`config.mk`:
```
export PLATFORM = ihp-sg13g2
export DESIGN_NAME = button_debounce_pulse
export DESIGN_NICKNAME = d
export VERILOG_FILES = /design/src/rtl/button_debounce_pulse.sv
export SDC_FILE = /design/constraint.sdc
export NUM_CORES = 1
export LEC_CHECK = 0
export BUFFER_PORTS_ARGS = -buffer_cell sg13g2_buf_4
export CORE_MARGIN = 20
export CORE_UTILIZATION = 60
export DETAILED_ROUTE_END_ITERATION = 10
export PLACE_DENSITY = 0.92
export SYNTH_ARGS = -nofsm -noshare
export SYNTH_HDL_FRONTEND = slang
export SYNTH_SLANG_ARGS = --single-unit
```
`constraint.sdc`:
```
create_clock -name clk -period 3.4 [get_ports clk]
set_input_delay 0.68 -clock clk [delete_from_list [all_inputs] [get_ports clk]]
set_output_delay 0.68 -clock clk [all_outputs]
set_load 0.005 [all_outputs]
```
`src/rtl/button_debounce_pulse.sv`:
```
// Push-button conditioner: 2-flop synchroniser, press/release debounce FSM and a
// single-cycle count-enable pulse per accepted press, with optional auto-repeat while held.
module button_debounce_pulse #(
  parameter int unsigned DEB_CYCLES    = 1000000,
  parameter int unsigned REPEAT_EN     = 1,
  parameter int unsigned REPEAT_DELAY  = 50000000,
  parameter int unsigned REPEAT_PERIOD = 20000000,
  parameter int unsigned CNT_W         = 26
) (
  input  logic       clk,
  input  logic       rst,
  input  logic       btn_in,
  output logic       pulse,
  output logic       level,
  output logic [1:0] fsm_state
);

  typedef enum logic [1:0] {
    StIdle     = 2'b00,
    StPressChk = 2'b01,
    StHeld     = 2'b10,
    StRelChk   = 2'b11
  } state_e;

  localparam logic [CNT_W-1:0] DebLast    = CNT_W'(DEB_CYCLES - 1);
  localparam logic [CNT_W-1:0] DelayLast  = CNT_W'(REPEAT_DELAY - 1);
  localparam logic [CNT_W-1:0] PeriodLast = CNT_W'(REPEAT_PERIOD - 1);

  logic             s1_q, s2_q;
  state_e           state_q, state_d;
  logic [CNT_W-1:0] cnt_q, cnt_d;
  logic [CNT_W-1:0] rcnt_q, rcnt_d;
  logic             rpt_phase_q, rpt_phase_d;
  logic             pulse_q, pulse_d;
  logic             level_q, level_d;
  logic [CNT_W-1:0] rpt_last;

  // First repeat waits the long delay; later repeats use the shorter period.
  assign rpt_last = rpt_phase_q ? PeriodLast : DelayLast;

  always_comb begin
    state_d     = state_q;
    cnt_d       = cnt_q;
    rcnt_d      = rcnt_q;
    rpt_phase_d = rpt_phase_q;
    pulse_d     = 1'b0;
    level_d     = level_q;
    unique case (state_q)
      StIdle: begin
        if (s2_q) begin
          state_d = StPressChk;
          cnt_d   = '0;
        end
      end
      StPressChk: begin
        if (!s2_q) begin
          state_d = StIdle;
        end else if (cnt_q == DebLast) begin
          state_d     = StHeld;
          pulse_d     = 1'b1;
          level_d     = 1'b1;
          rcnt_d      = '0;
          rpt_phase_d = 1'b0;
        end else begin
          cnt_d = cnt_q + 1'b1;
        end
      end
      StHeld: begin
        if (!s2_q) begin
          state_d = StRelChk;
          cnt_d   = '0;
        end else if (REPEAT_EN != 0) begin
          if (rcnt_q == rpt_last) begin
            pulse_d     = 1'b1;
            rcnt_d      = '0;
            rpt_phase_d = 1'b1;
          end else begin
            rcnt_d = rcnt_q + 1'b1;
          end
        end
      end
      StRelChk: begin
        // A release bounce returns to HELD and restarts repeat timing without a pulse.
        if (s2_q) begin
          state_d     = StHeld;
          rcnt_d      = '0;
          rpt_phase_d = 1'b0;
        end else if (cnt_q == DebLast) begin
          state_d = StIdle;
          level_d = 1'b0;
        end else begin
          cnt_d = cnt_q + 1'b1;
        end
      end
      default: state_d = StIdle;
    endcase
  end

  always_ff @(posedge clk) begin
    if (!rst) begin
      s1_q        <= 1'b0;
      s2_q        <= 1'b0;
      state_q     <= StIdle;
      cnt_q       <= '0;
      rcnt_q      <= '0;
      rpt_phase_q <= 1'b0;
      pulse_q     <= 1'b0;
      level_q     <= 1'b0;
    end else begin
      s1_q        <= btn_in;
      s2_q        <= s1_q;
      state_q     <= state_d;
      cnt_q       <= cnt_d;
      rcnt_q      <= rcnt_d;
      rpt_phase_q <= rpt_phase_d;
      pulse_q     <= pulse_d;
      level_q     <= level_d;
    end
  end

  assign pulse     = pulse_q;
  assign level     = level_q;
  assign fsm_state = state_q;

endmodule

```
==> impl_metrics.toml, run 1 <==
[setup_path]
critical_path_class = "flop to flop"
path_max_fanout = 8
crit_chain = "nand4_1 > or2_1 > nor4_2 > buf_1 > buf_1 > nand3_1 > nand3_1 > a21oi_1"
path_delay_family = "simple AND/OR/NAND/NOR gates"
critPathMaxStageDelay_ns = 0.29
path_buf_inv = 2
critPathRequiredTime_ns = 3.60
critPathArrivalTime_ns = 2.11
setup.worst_path.start_class = "flop"
endpoint_kind = "flop"
critPathSlowestCell = "nor4_2"

[sta]
relSlewSlack_pct = 79.2
drv_fanout = 1
finalMaxSlewViolations = 0
worst_pin_slew_ns = 0.520
finalSetupViolCount = 0
min_period_ns = 1.91
hold-worst-slack_ns = 0.268
fin_setup_tns_ns = 0
rsz0062_at_grt = "false"
hold_violations = 0
post-route-period-util_pct = 56.1
fmax_ghz = 0.525
clock_skew_ns = 0.00422

[global_route]
grt_overflow = 0
grt_use_total_pct = 7.49
grt_pass1_vias = 2868
antenna_found_initial = 0
grt_pass1_wl_um = 16800
grt_max_degree = 17

[yosys]
synth_xor_area_share_pct = 6.69
netlist.area_leader.share_pct = 47.6
ys.flop_type = "dfrbpq_1"
synth.distinct_cells = 30
ys_top_cells_by_area = "dfrbpq_1 (48%), nor2_1 (5.7%), o21ai_1 (4.5%)"
seq_area_frac_synth_pct = 47.6
synth_cells = 398
synth.avg_cell_area_um2 = 15.3
synth.cell_area_mm2 = 0.00607
yosys.area_share.simple_pct = 31.4
yosysWarnings = 1
synth.mux.area_fraction_pct = 0
synth_comb_area_leader = "simple AND/OR/NAND/NOR gates"
synth-compound-area-share_pct = 9.88
synth_seq_cells = 59
yosysTopAreaCell = "dfrbpq_1"

[route]
avgViaCountPerCell = 6.29
wirelength_um = 10100
drc = 0
vias = 3044
post_drt_wl_per_cell_um = 20.9
ant_nets = 0
dr.first_iter.drc_count = 246
first_pass_iters = 4

[clock_tree]
clock-sinks = 59
clk_latency_ns = 0.33
numCtsBuffers = 17
htree_num_levels = 4
cts_tree = "built"
cts-root-buf = "buf_4"
ctsResizeCount = 0
cts_setup_buffers = 0
cts_hold_buf = 0
clock_tree.buffer_depth = 2
clkTransAtPathRegs_ns = 0.03

[cells_and_area]
num_antenna_cells = 0
nFillCells = 433
nets = 484
final_core_util_pct = 73.6
multi_input_area_mm2 = 0.00292
regArea_mm2 = 0.00289
drive_above_1_share_pct = 5.17
synthToLayoutAreaGrowth_pct = 14.8

[placed_design]
hpwl_um = 7470
io_buffers = 6
globalplace.congestion = 0.453

[floorplan]
rows = 25
start_util_pct = 64.1
ios = 7
core_area_mm2 = 0.00948
die_h_um = 141
die_w_um = 141
design.die.area_mm2 = 0.0198
num_tap_cells = 0

[outcome]
violations = "fanout limit"
status = "finished with violations"

[run]
maxCapViolCount = 0

[hold_path]
hp-class = "flop to flop"

[power_and_ir_drop]
vdd_drop_max_v = 0.00212
power.total_mw = 1.53
leakagePower_nw = 187
cellPowerDensity_mw_per_mm2 = 219
-- worst paths after layout --
check,start,to,slack (ns),cells after the start
setup reg to reg,cnt_q[0],rcnt_q[6],1.49,8
setup / recovery,cnt_q[0],rcnt_q[6],1.49,8
hold / removal,s1_q,s2_q,0.27,1
hold reg to reg,s1_q,s2_q,0.27,1
-- synth_stat cells, types with 4 or more instances --
cell type  number
dfrbpq_1       59
nor2_1         48
nand2_1        33
o21ai_1        30
a21oi_1        28
inv_1          26
nand3_1        24
nand4_1        19
xnor2_1        18
nor3_1         15
nor4_1         11
or3_1          11
and2_1         10
buf_1          10
nor2b_1        10
xor2_1         10
or2_1           6
and3_1          5
nand3b_1        5
nand2b_1        4
-- per-layer routing --
layer / wire length (µm) / GRT usage [%] / vias up
Metal5: 61 / 0 / -
Metal4: 734 / 0.0715 / 6
Metal3: 3690 / 10.1 / 151
Metal2: 5610 / 21.2 / 1341
Metal1: - / - / 1546
-- kinds of logic (layout without fill, tap and decap cells) --
family | Yosys count | count (layout)
AND/OR/NAND/NOR | 207 | 207
other | 1 | 59
flip-flops | 59 | 59
XOR/XNOR | 28 | 28
AO/OA/AOI/OAI | 64 | 64
buffers and inverters | 39 | 67
-- flip-flops by register name, indices dropped and copies added (netlist names) --
name,flops
cnt_q,26
rcnt_q,26
fsm_state,2
level,1
pulse,1
rpt_phase_q,1
s1_q,1
s2_q,1
-- where the power goes --
group | switching (mW) | internal, mW
Sequential | 0.00113 | 0.940
Combinational | 0.0196 | 0.00458
Clock | 0.202 | 0.358
-- cells in the final DEF, fill, tap and decap left out, types with 15 or more instances in the layout --
master and instances:
nor2_1 48, tiehi 59, buf_8 16, o21ai_1 30, a21oi_1 28, nor3_1 15, xnor2_1 18, nand3_1 24
nand2_1 33, inv_1 31, dfrbpq_1 59, nand4_1 19
-- cell type report --
cell class	count	area share, %
Clock buffer	17	5.62
Clock inverter	5	0.390
Inverter	26	2.03
Multi-Input combinational cell	299	41.8
Sequential cell	59	41.4
Tie cell	59	6.14
Timing Repair Buffer	19	2.60
-- per-stage QoR --
stage	setup WS, ns	std cells	instance area [µm²]
after floorplan	1.95	456	6500
after global placement	1.57	462	6560
after detailed placement	1.52	462	6560
after CTS	1.51	484	6980
after global routing	1.37	484	6980
final	1.49	484	6980
No activity file was read; power rests on OpenSTA's default activity.
==> inputs of run 2 (changes only) <==
ABC_AREA = 1   (was default)
CORE_UTILIZATION = 55   (was 60)
PLACE_DENSITY = 0.89   (was 0.92)
clock period = 1.6 ns   (was 3.4 ns; I/O delays follow)
==> impl_metrics.toml, run 2 <==
[outcome]
status = "finished with violations"
violations = "fanout limit"

[hold_path]
holdPathStages = 3
hp-class = "primary input to flop"

[setup_path]
rr_worst_depth = 11
setup.worst_path.start_class = "flop"
endpoint_kind = "flop"
critPathArrivalTime_ns = 1.72
critPathRequiredTime_ns = 1.81
critical_path_class = "flop to flop"
path_max_fanout = 4

[cells_and_area]
num_antenna_cells = 0
drive_above_1_share_pct = 10.9
mostFrequentLayoutCells = "nor2_1 (62), tiehi (59), dfrbpq_1 (58), inv_1 (48), nand2_1 (46)"
final_common_cell = "nor2_1"
synthToLayoutAreaGrowth_pct = 20.3
nets = 476

[sta]
finalSetupViolCount = 0
finalMaxSlewViolations = 0
fmax_ghz = 0.660
hold_violations = 0
clock_skew_ns = 0.00350
worst_pin_slew_ns = 0.305
drv_fanout = 1
relSlewSlack_pct = 87.8
post-route-period-util_pct = 94.7
hold-worst-slack_ns = 0.137
min_period_ns = 1.52

[clock_tree]
clock-sinks = 59
clock_tree.buffer_depth = 2
numCtsBuffers = 17
cts_tree = "built"
cts_hold_buf = 0
htree_num_levels = 4
clk_latency_ns = 0.33
clkTransAtPathRegs_ns = 0.03
cts-root-buf = "buf_4"

[global_route]
grt_pass1_vias = 2556
antenna_found_initial = 0
grt_overflow = 0
grt_use_total_pct = 6.62
grt_max_degree = 17
grt_pass1_wl_um = 14600

[floorplan]
die_w_um = 140
ios = 7
rows = 25
start_util_pct = 58.2
core_area_mm2 = 0.00939
num_tap_cells = 0
die_h_um = 140
design.die.area_mm2 = 0.0195

[yosys]
synthTopCellsByCount = "nor2_1 (65), dfrbpq_1 (59), nand2_1 (49)"
synth.avg_cell_area_um2 = 14.7
yosysTopAreaCell = "dfrbpq_1"
ys.flop_type = "dfrbpq_1"
synth_cells = 372
ys_top_cells_by_area = "dfrbpq_1 (53%), nor2_1 (8.6%), nor3_1 (7.3%)"
synth_seq_cells = 59
yosysMostFrequentCell = "nor2_1"
synth.distinct_cells = 30
seq_area_frac_synth_pct = 52.9
netlist.area_leader.share_pct = 52.9
synth.cell_area_mm2 = 0.00547
yosysWarnings = 1

[route]
avgViaCountPerCell = 5.58
post_drt_wl_per_cell_um = 18.9
wirelength_um = 9000
drc = 0
vias = 2656
dr.first_iter.drc_count = 188
ant_nets = 0
first_pass_iters = 4

[power_and_ir_drop]
vdd_drop_max_v = 0.00456
cellPowerDensity_mw_per_mm2 = 492
power.total_mw = 3.23
leakagePower_nw = 207

[run]
maxCapViolCount = 0

[placed_design]
globalplace.congestion = 0.470
io_buffers = 6
hpwl_um = 6620
run 2: cell types whose count changed in the layout (fill, tap and decap cells not counted), moves of 11 or more:
cell	before	now
o21ai_1	30	12
a21oi_1	28	14
nor3_1	15	43
nand4_1	19	6
or3_1	11	0
nand2_1	33	46
xnor2_1	18	2
inv_1	31	48
nor2_1	48	62
run 2: repair_timing:
item                                    4_1_cts  5_1_grt
endpoints found under the setup margin        0       42
setup buffers                                 0        8
resized for setup                             0       16
run 2: kinds of logic after synthesis:
logic type	Yosys count	share of synthesized area, %
simple gates	227	35.2
flops	59	52.9
buf+inv	50	5.24
compound gates	33	5.97
xor+xnor	2	0.531
other cells	1	0.133
run 2: final timing paths:
| path | start | to | slack, ns |
|---|---|---|---|
| min reg2reg | s1_q | s2_q | 0.27 |
| max | cnt_q[0] | cnt_q[24] | 0.08 |
| max reg2reg | cnt_q[0] | cnt_q[24] | 0.08 |
| min | btn_in | s1_q | 0.14 |
run 2: worst max-delay path: stages, from the launching register on:
cell and delay, ns:
dfrbpq_1 0.21, nand2_2 0.07, nor2b_2 0.07, nand3_1 0.19, nor2_2 0.13, nand3_1 0.16
nor2_2 0.09, nand3_1 0.15, nor2b_2 0.13, buf_1 0.10, nor2_1 0.03, nor2_1 0.06
run 2: layout make-up:
| cell class | instances | area, µm² |
|---|---|---|
| clock buffer | 17 | 392 |
| clock inverter | 5 | 27.2 |
| fill | 441 | 2810 |
| inverter | 45 | 249 |
| multi-input combinational | 262 | 2330 |
| sequential | 59 | 2890 |
| tie | 59 | 428 |
| timing repair buffer | 29 | 261 |
run 2: routing by layer:
layer	global-route usage, %	part of all wire, %	wire [µm]
Metal2	17.3	54	4870
Metal3	9.95	42	3760
Metal4	0.168	4.0	363
Metal5	0	0	0
run 2: stage by stage:
step | worst slack, ns | TNS (ns) | utilization, % | area (µm²) | cells
2_1_floorplan | 0.295 | 0 | - | 5890 | 430
3_3_place_gp | 0.140 | 0 | 64.4 | 6040 | 446
3_5_place_dp | 0.0684 | 0 | 64.4 | 6040 | 446
4_1_cts | 0.0169 | 0 | 68.8 | 6460 | 468
5_1_grt | -0.0187 | -0.0257 | 70.0 | 6580 | 476
6_report | 0.0843 | 0 | 70.0 | 6580 | 476
run 2: report_power, final:
| part | switching [mW] | total (mW) | internal, mW |
|---|---|---|---|
| registers | 0.00134 | 2.00 | 2.00 |
| logic | 0.0423 | 0.0542 | 0.0119 |
| clock network | 0.417 | 1.18 | 0.761 |
==> inputs of run 3 (changes only) <==
CELL_PAD_IN_SITES_DETAIL_PLACEMENT = 1   (was default)
CELL_PAD_IN_SITES_GLOBAL_PLACEMENT = 1   (was default)
CORE_UTILIZATION = 40   (was 55)
PLACE_DENSITY = 0.79   (was 0.89)
==> impl_metrics.toml, run 3 (synthesis gave the netlist of run 2 again) <==
[outcome]
status = "finished with violations"
violations = "fanout limit"

[cells_and_area]
drive_above_1_share_pct = 11.4
mostFrequentLayoutCells = "nor2_1 (62), dfrbpq_1 (59), tiehi (59), nand2_1 (48), inv_1 (47)"
synthToLayoutAreaGrowth_pct = 21.7
stdcell_count = 483
nFillCells = 947
nets = 483
final_area_mm2 = 0.00665
num_antenna_cells = 0
final_common_cell = "nor2_1"

[sta]
post-route-period-util_pct = 90.3
finalMaxSlewViolations = 0
finalSetupViolCount = 0
worst_pin_slew_ns = 0.239
hold_violations = 0
relSlewSlack_pct = 90.5
drv_fanout = 1
setup_slack_ns = 0.155
clock_skew_ns = 0.00446
fmax_ghz = 0.692
min_period_ns = 1.45

[clock_tree]
clock_tree.buffer_depth = 2
cts_tree = "built"
numCtsBuffers = 17
clock-sinks = 59
htree_num_levels = 4
clk_latency_ns = 0.33
clkTransAtPathRegs_ns = 0.03
cts-root-buf = "buf_4"

[setup_path]
path_max_fanout = 4
endpoint_kind = "flop"
critPathArrivalTime_ns = 1.65
critPathSlowestCell = "dfrbpq_1"
critical_path_class = "flop to flop"
critPathMaxStageDelay_ns = 0.20
setup.worst_path.start_class = "flop"
critPathRequiredTime_ns = 1.81
path_delay_family = "simple AND/OR/NAND/NOR gates"
rr_startpoint = "cnt_q[3]"
path_buf_inv = 1
critPathLaunch = "cnt_q[3]"
crit_chain = "nand2_1 > nor2b_1 > nand3_1 > buf_4 > nor2_2 > nand3_1 > nor2_2 > nand3_1 > nor2b_2 > nand2_1 > nand2_1 > nor2b_1"

[power_and_ir_drop]
leakagePower_nw = 385
cellPowerDensity_mw_per_mm2 = 488
power.total_mw = 3.25
vdd_drop_max_v = 0.00491

[hold_path]
hp-class = "primary input to flop"
hold_start = "btn_in"

[route]
vias = 2622
wl_metal3_um = 4310
dr.first_iter.drc_count = 61
metal2Wirelength_um = 5240
post_drt_wl_per_cell_um = 20.1
avgViaCountPerCell = 5.43
wirelength_um = 9720
ant_nets = 0
first_pass_iters = 4
drc = 0
wl_metal4_um = 147

[floorplan]
core_area_mm2 = 0.0132
rows = 30
die_w_um = 157
start_util_pct = 41.3
die_h_um = 157
ios = 7
num_tap_cells = 0
design.die.area_mm2 = 0.0246

[global_route]
grt_use_total_pct = 5.65
antenna_found_initial = 0
grt_pass1_wl_um = 15700
grt_max_degree = 17
grt_overflow = 0
grt_pass1_vias = 2758

[placed_design]
place_ws_ns = 0.0129
place_inst = 445
hpwl_um = 7380
globalplace.congestion = 0.453
place_area_mm2 = 0.00604
io_buffers = 6

[run]
maxCapViolCount = 0
## run 3: final cells by class
type / instances / area, µm² / area share, %
flip-flops and latches: 59 / 2890 / 43.4
multi-input cells: 262 / 2330 / 35.0
tie cells: 59 / 428 / 6.44
clock buffers: 17 / 392 / 5.89
repair buffers: 36 / 339 / 5.10
inverters: 45 / 250 / 3.76
clock inverters: 5 / 27.2 / 0.409
## run 3: through the flow
stage	util (%)	hold slack, ns	setup TNS (ns)
after CTS	48.8	0.129	0
after global routing	50.3	0.120	-0.00931
after detailed placement	45.7	0.257	0
after global placement	45.7	0.256	0
after floorplan	-	0.241	0
final	50.3	0.143	0
## run 3: final timing paths
check	slack, ns	endpoint	cells past startpoint
worst max register to register	0.15	cnt_q[25]	12
worst min register to register	0.26	s2_q	2
worst max-delay path	0.15	cnt_q[25]	12
worst min-delay path	0.14	s1_q	3
## run 3: repair_timing
action	4_1_cts	5_1_grt
setup endpoints to repair	0	38
gates resized for setup	0	15
hold buffers	0	0
setup buffers	0	16
## run 3: power breakdown
| group | switching (mW) | internal (mW) |
|---|---|---|
| registers | 0.00137 | 2.00 |
| clock network | 0.431 | 0.760 |
| logic | 0.0423 | 0.0125 |
| total | 0.475 | 2.77 |
## run 3: worst reg2reg max path, delay by kind of cell (launching register included)
family	cells	stage delay (ns)
buffers and inverters	1	0.10
flip-flops	1	0.20
AND/OR/NAND/NOR	11	1.03
## run 3: per-layer routing
layer	GRT usage [%]	up-vias	share of wire [%]
Metal4	0	4	1.5
Metal1	-	1421	-
Metal2	13.8	1159	54
Metal5	0	-	0.12
Metal3	9.31	38	44
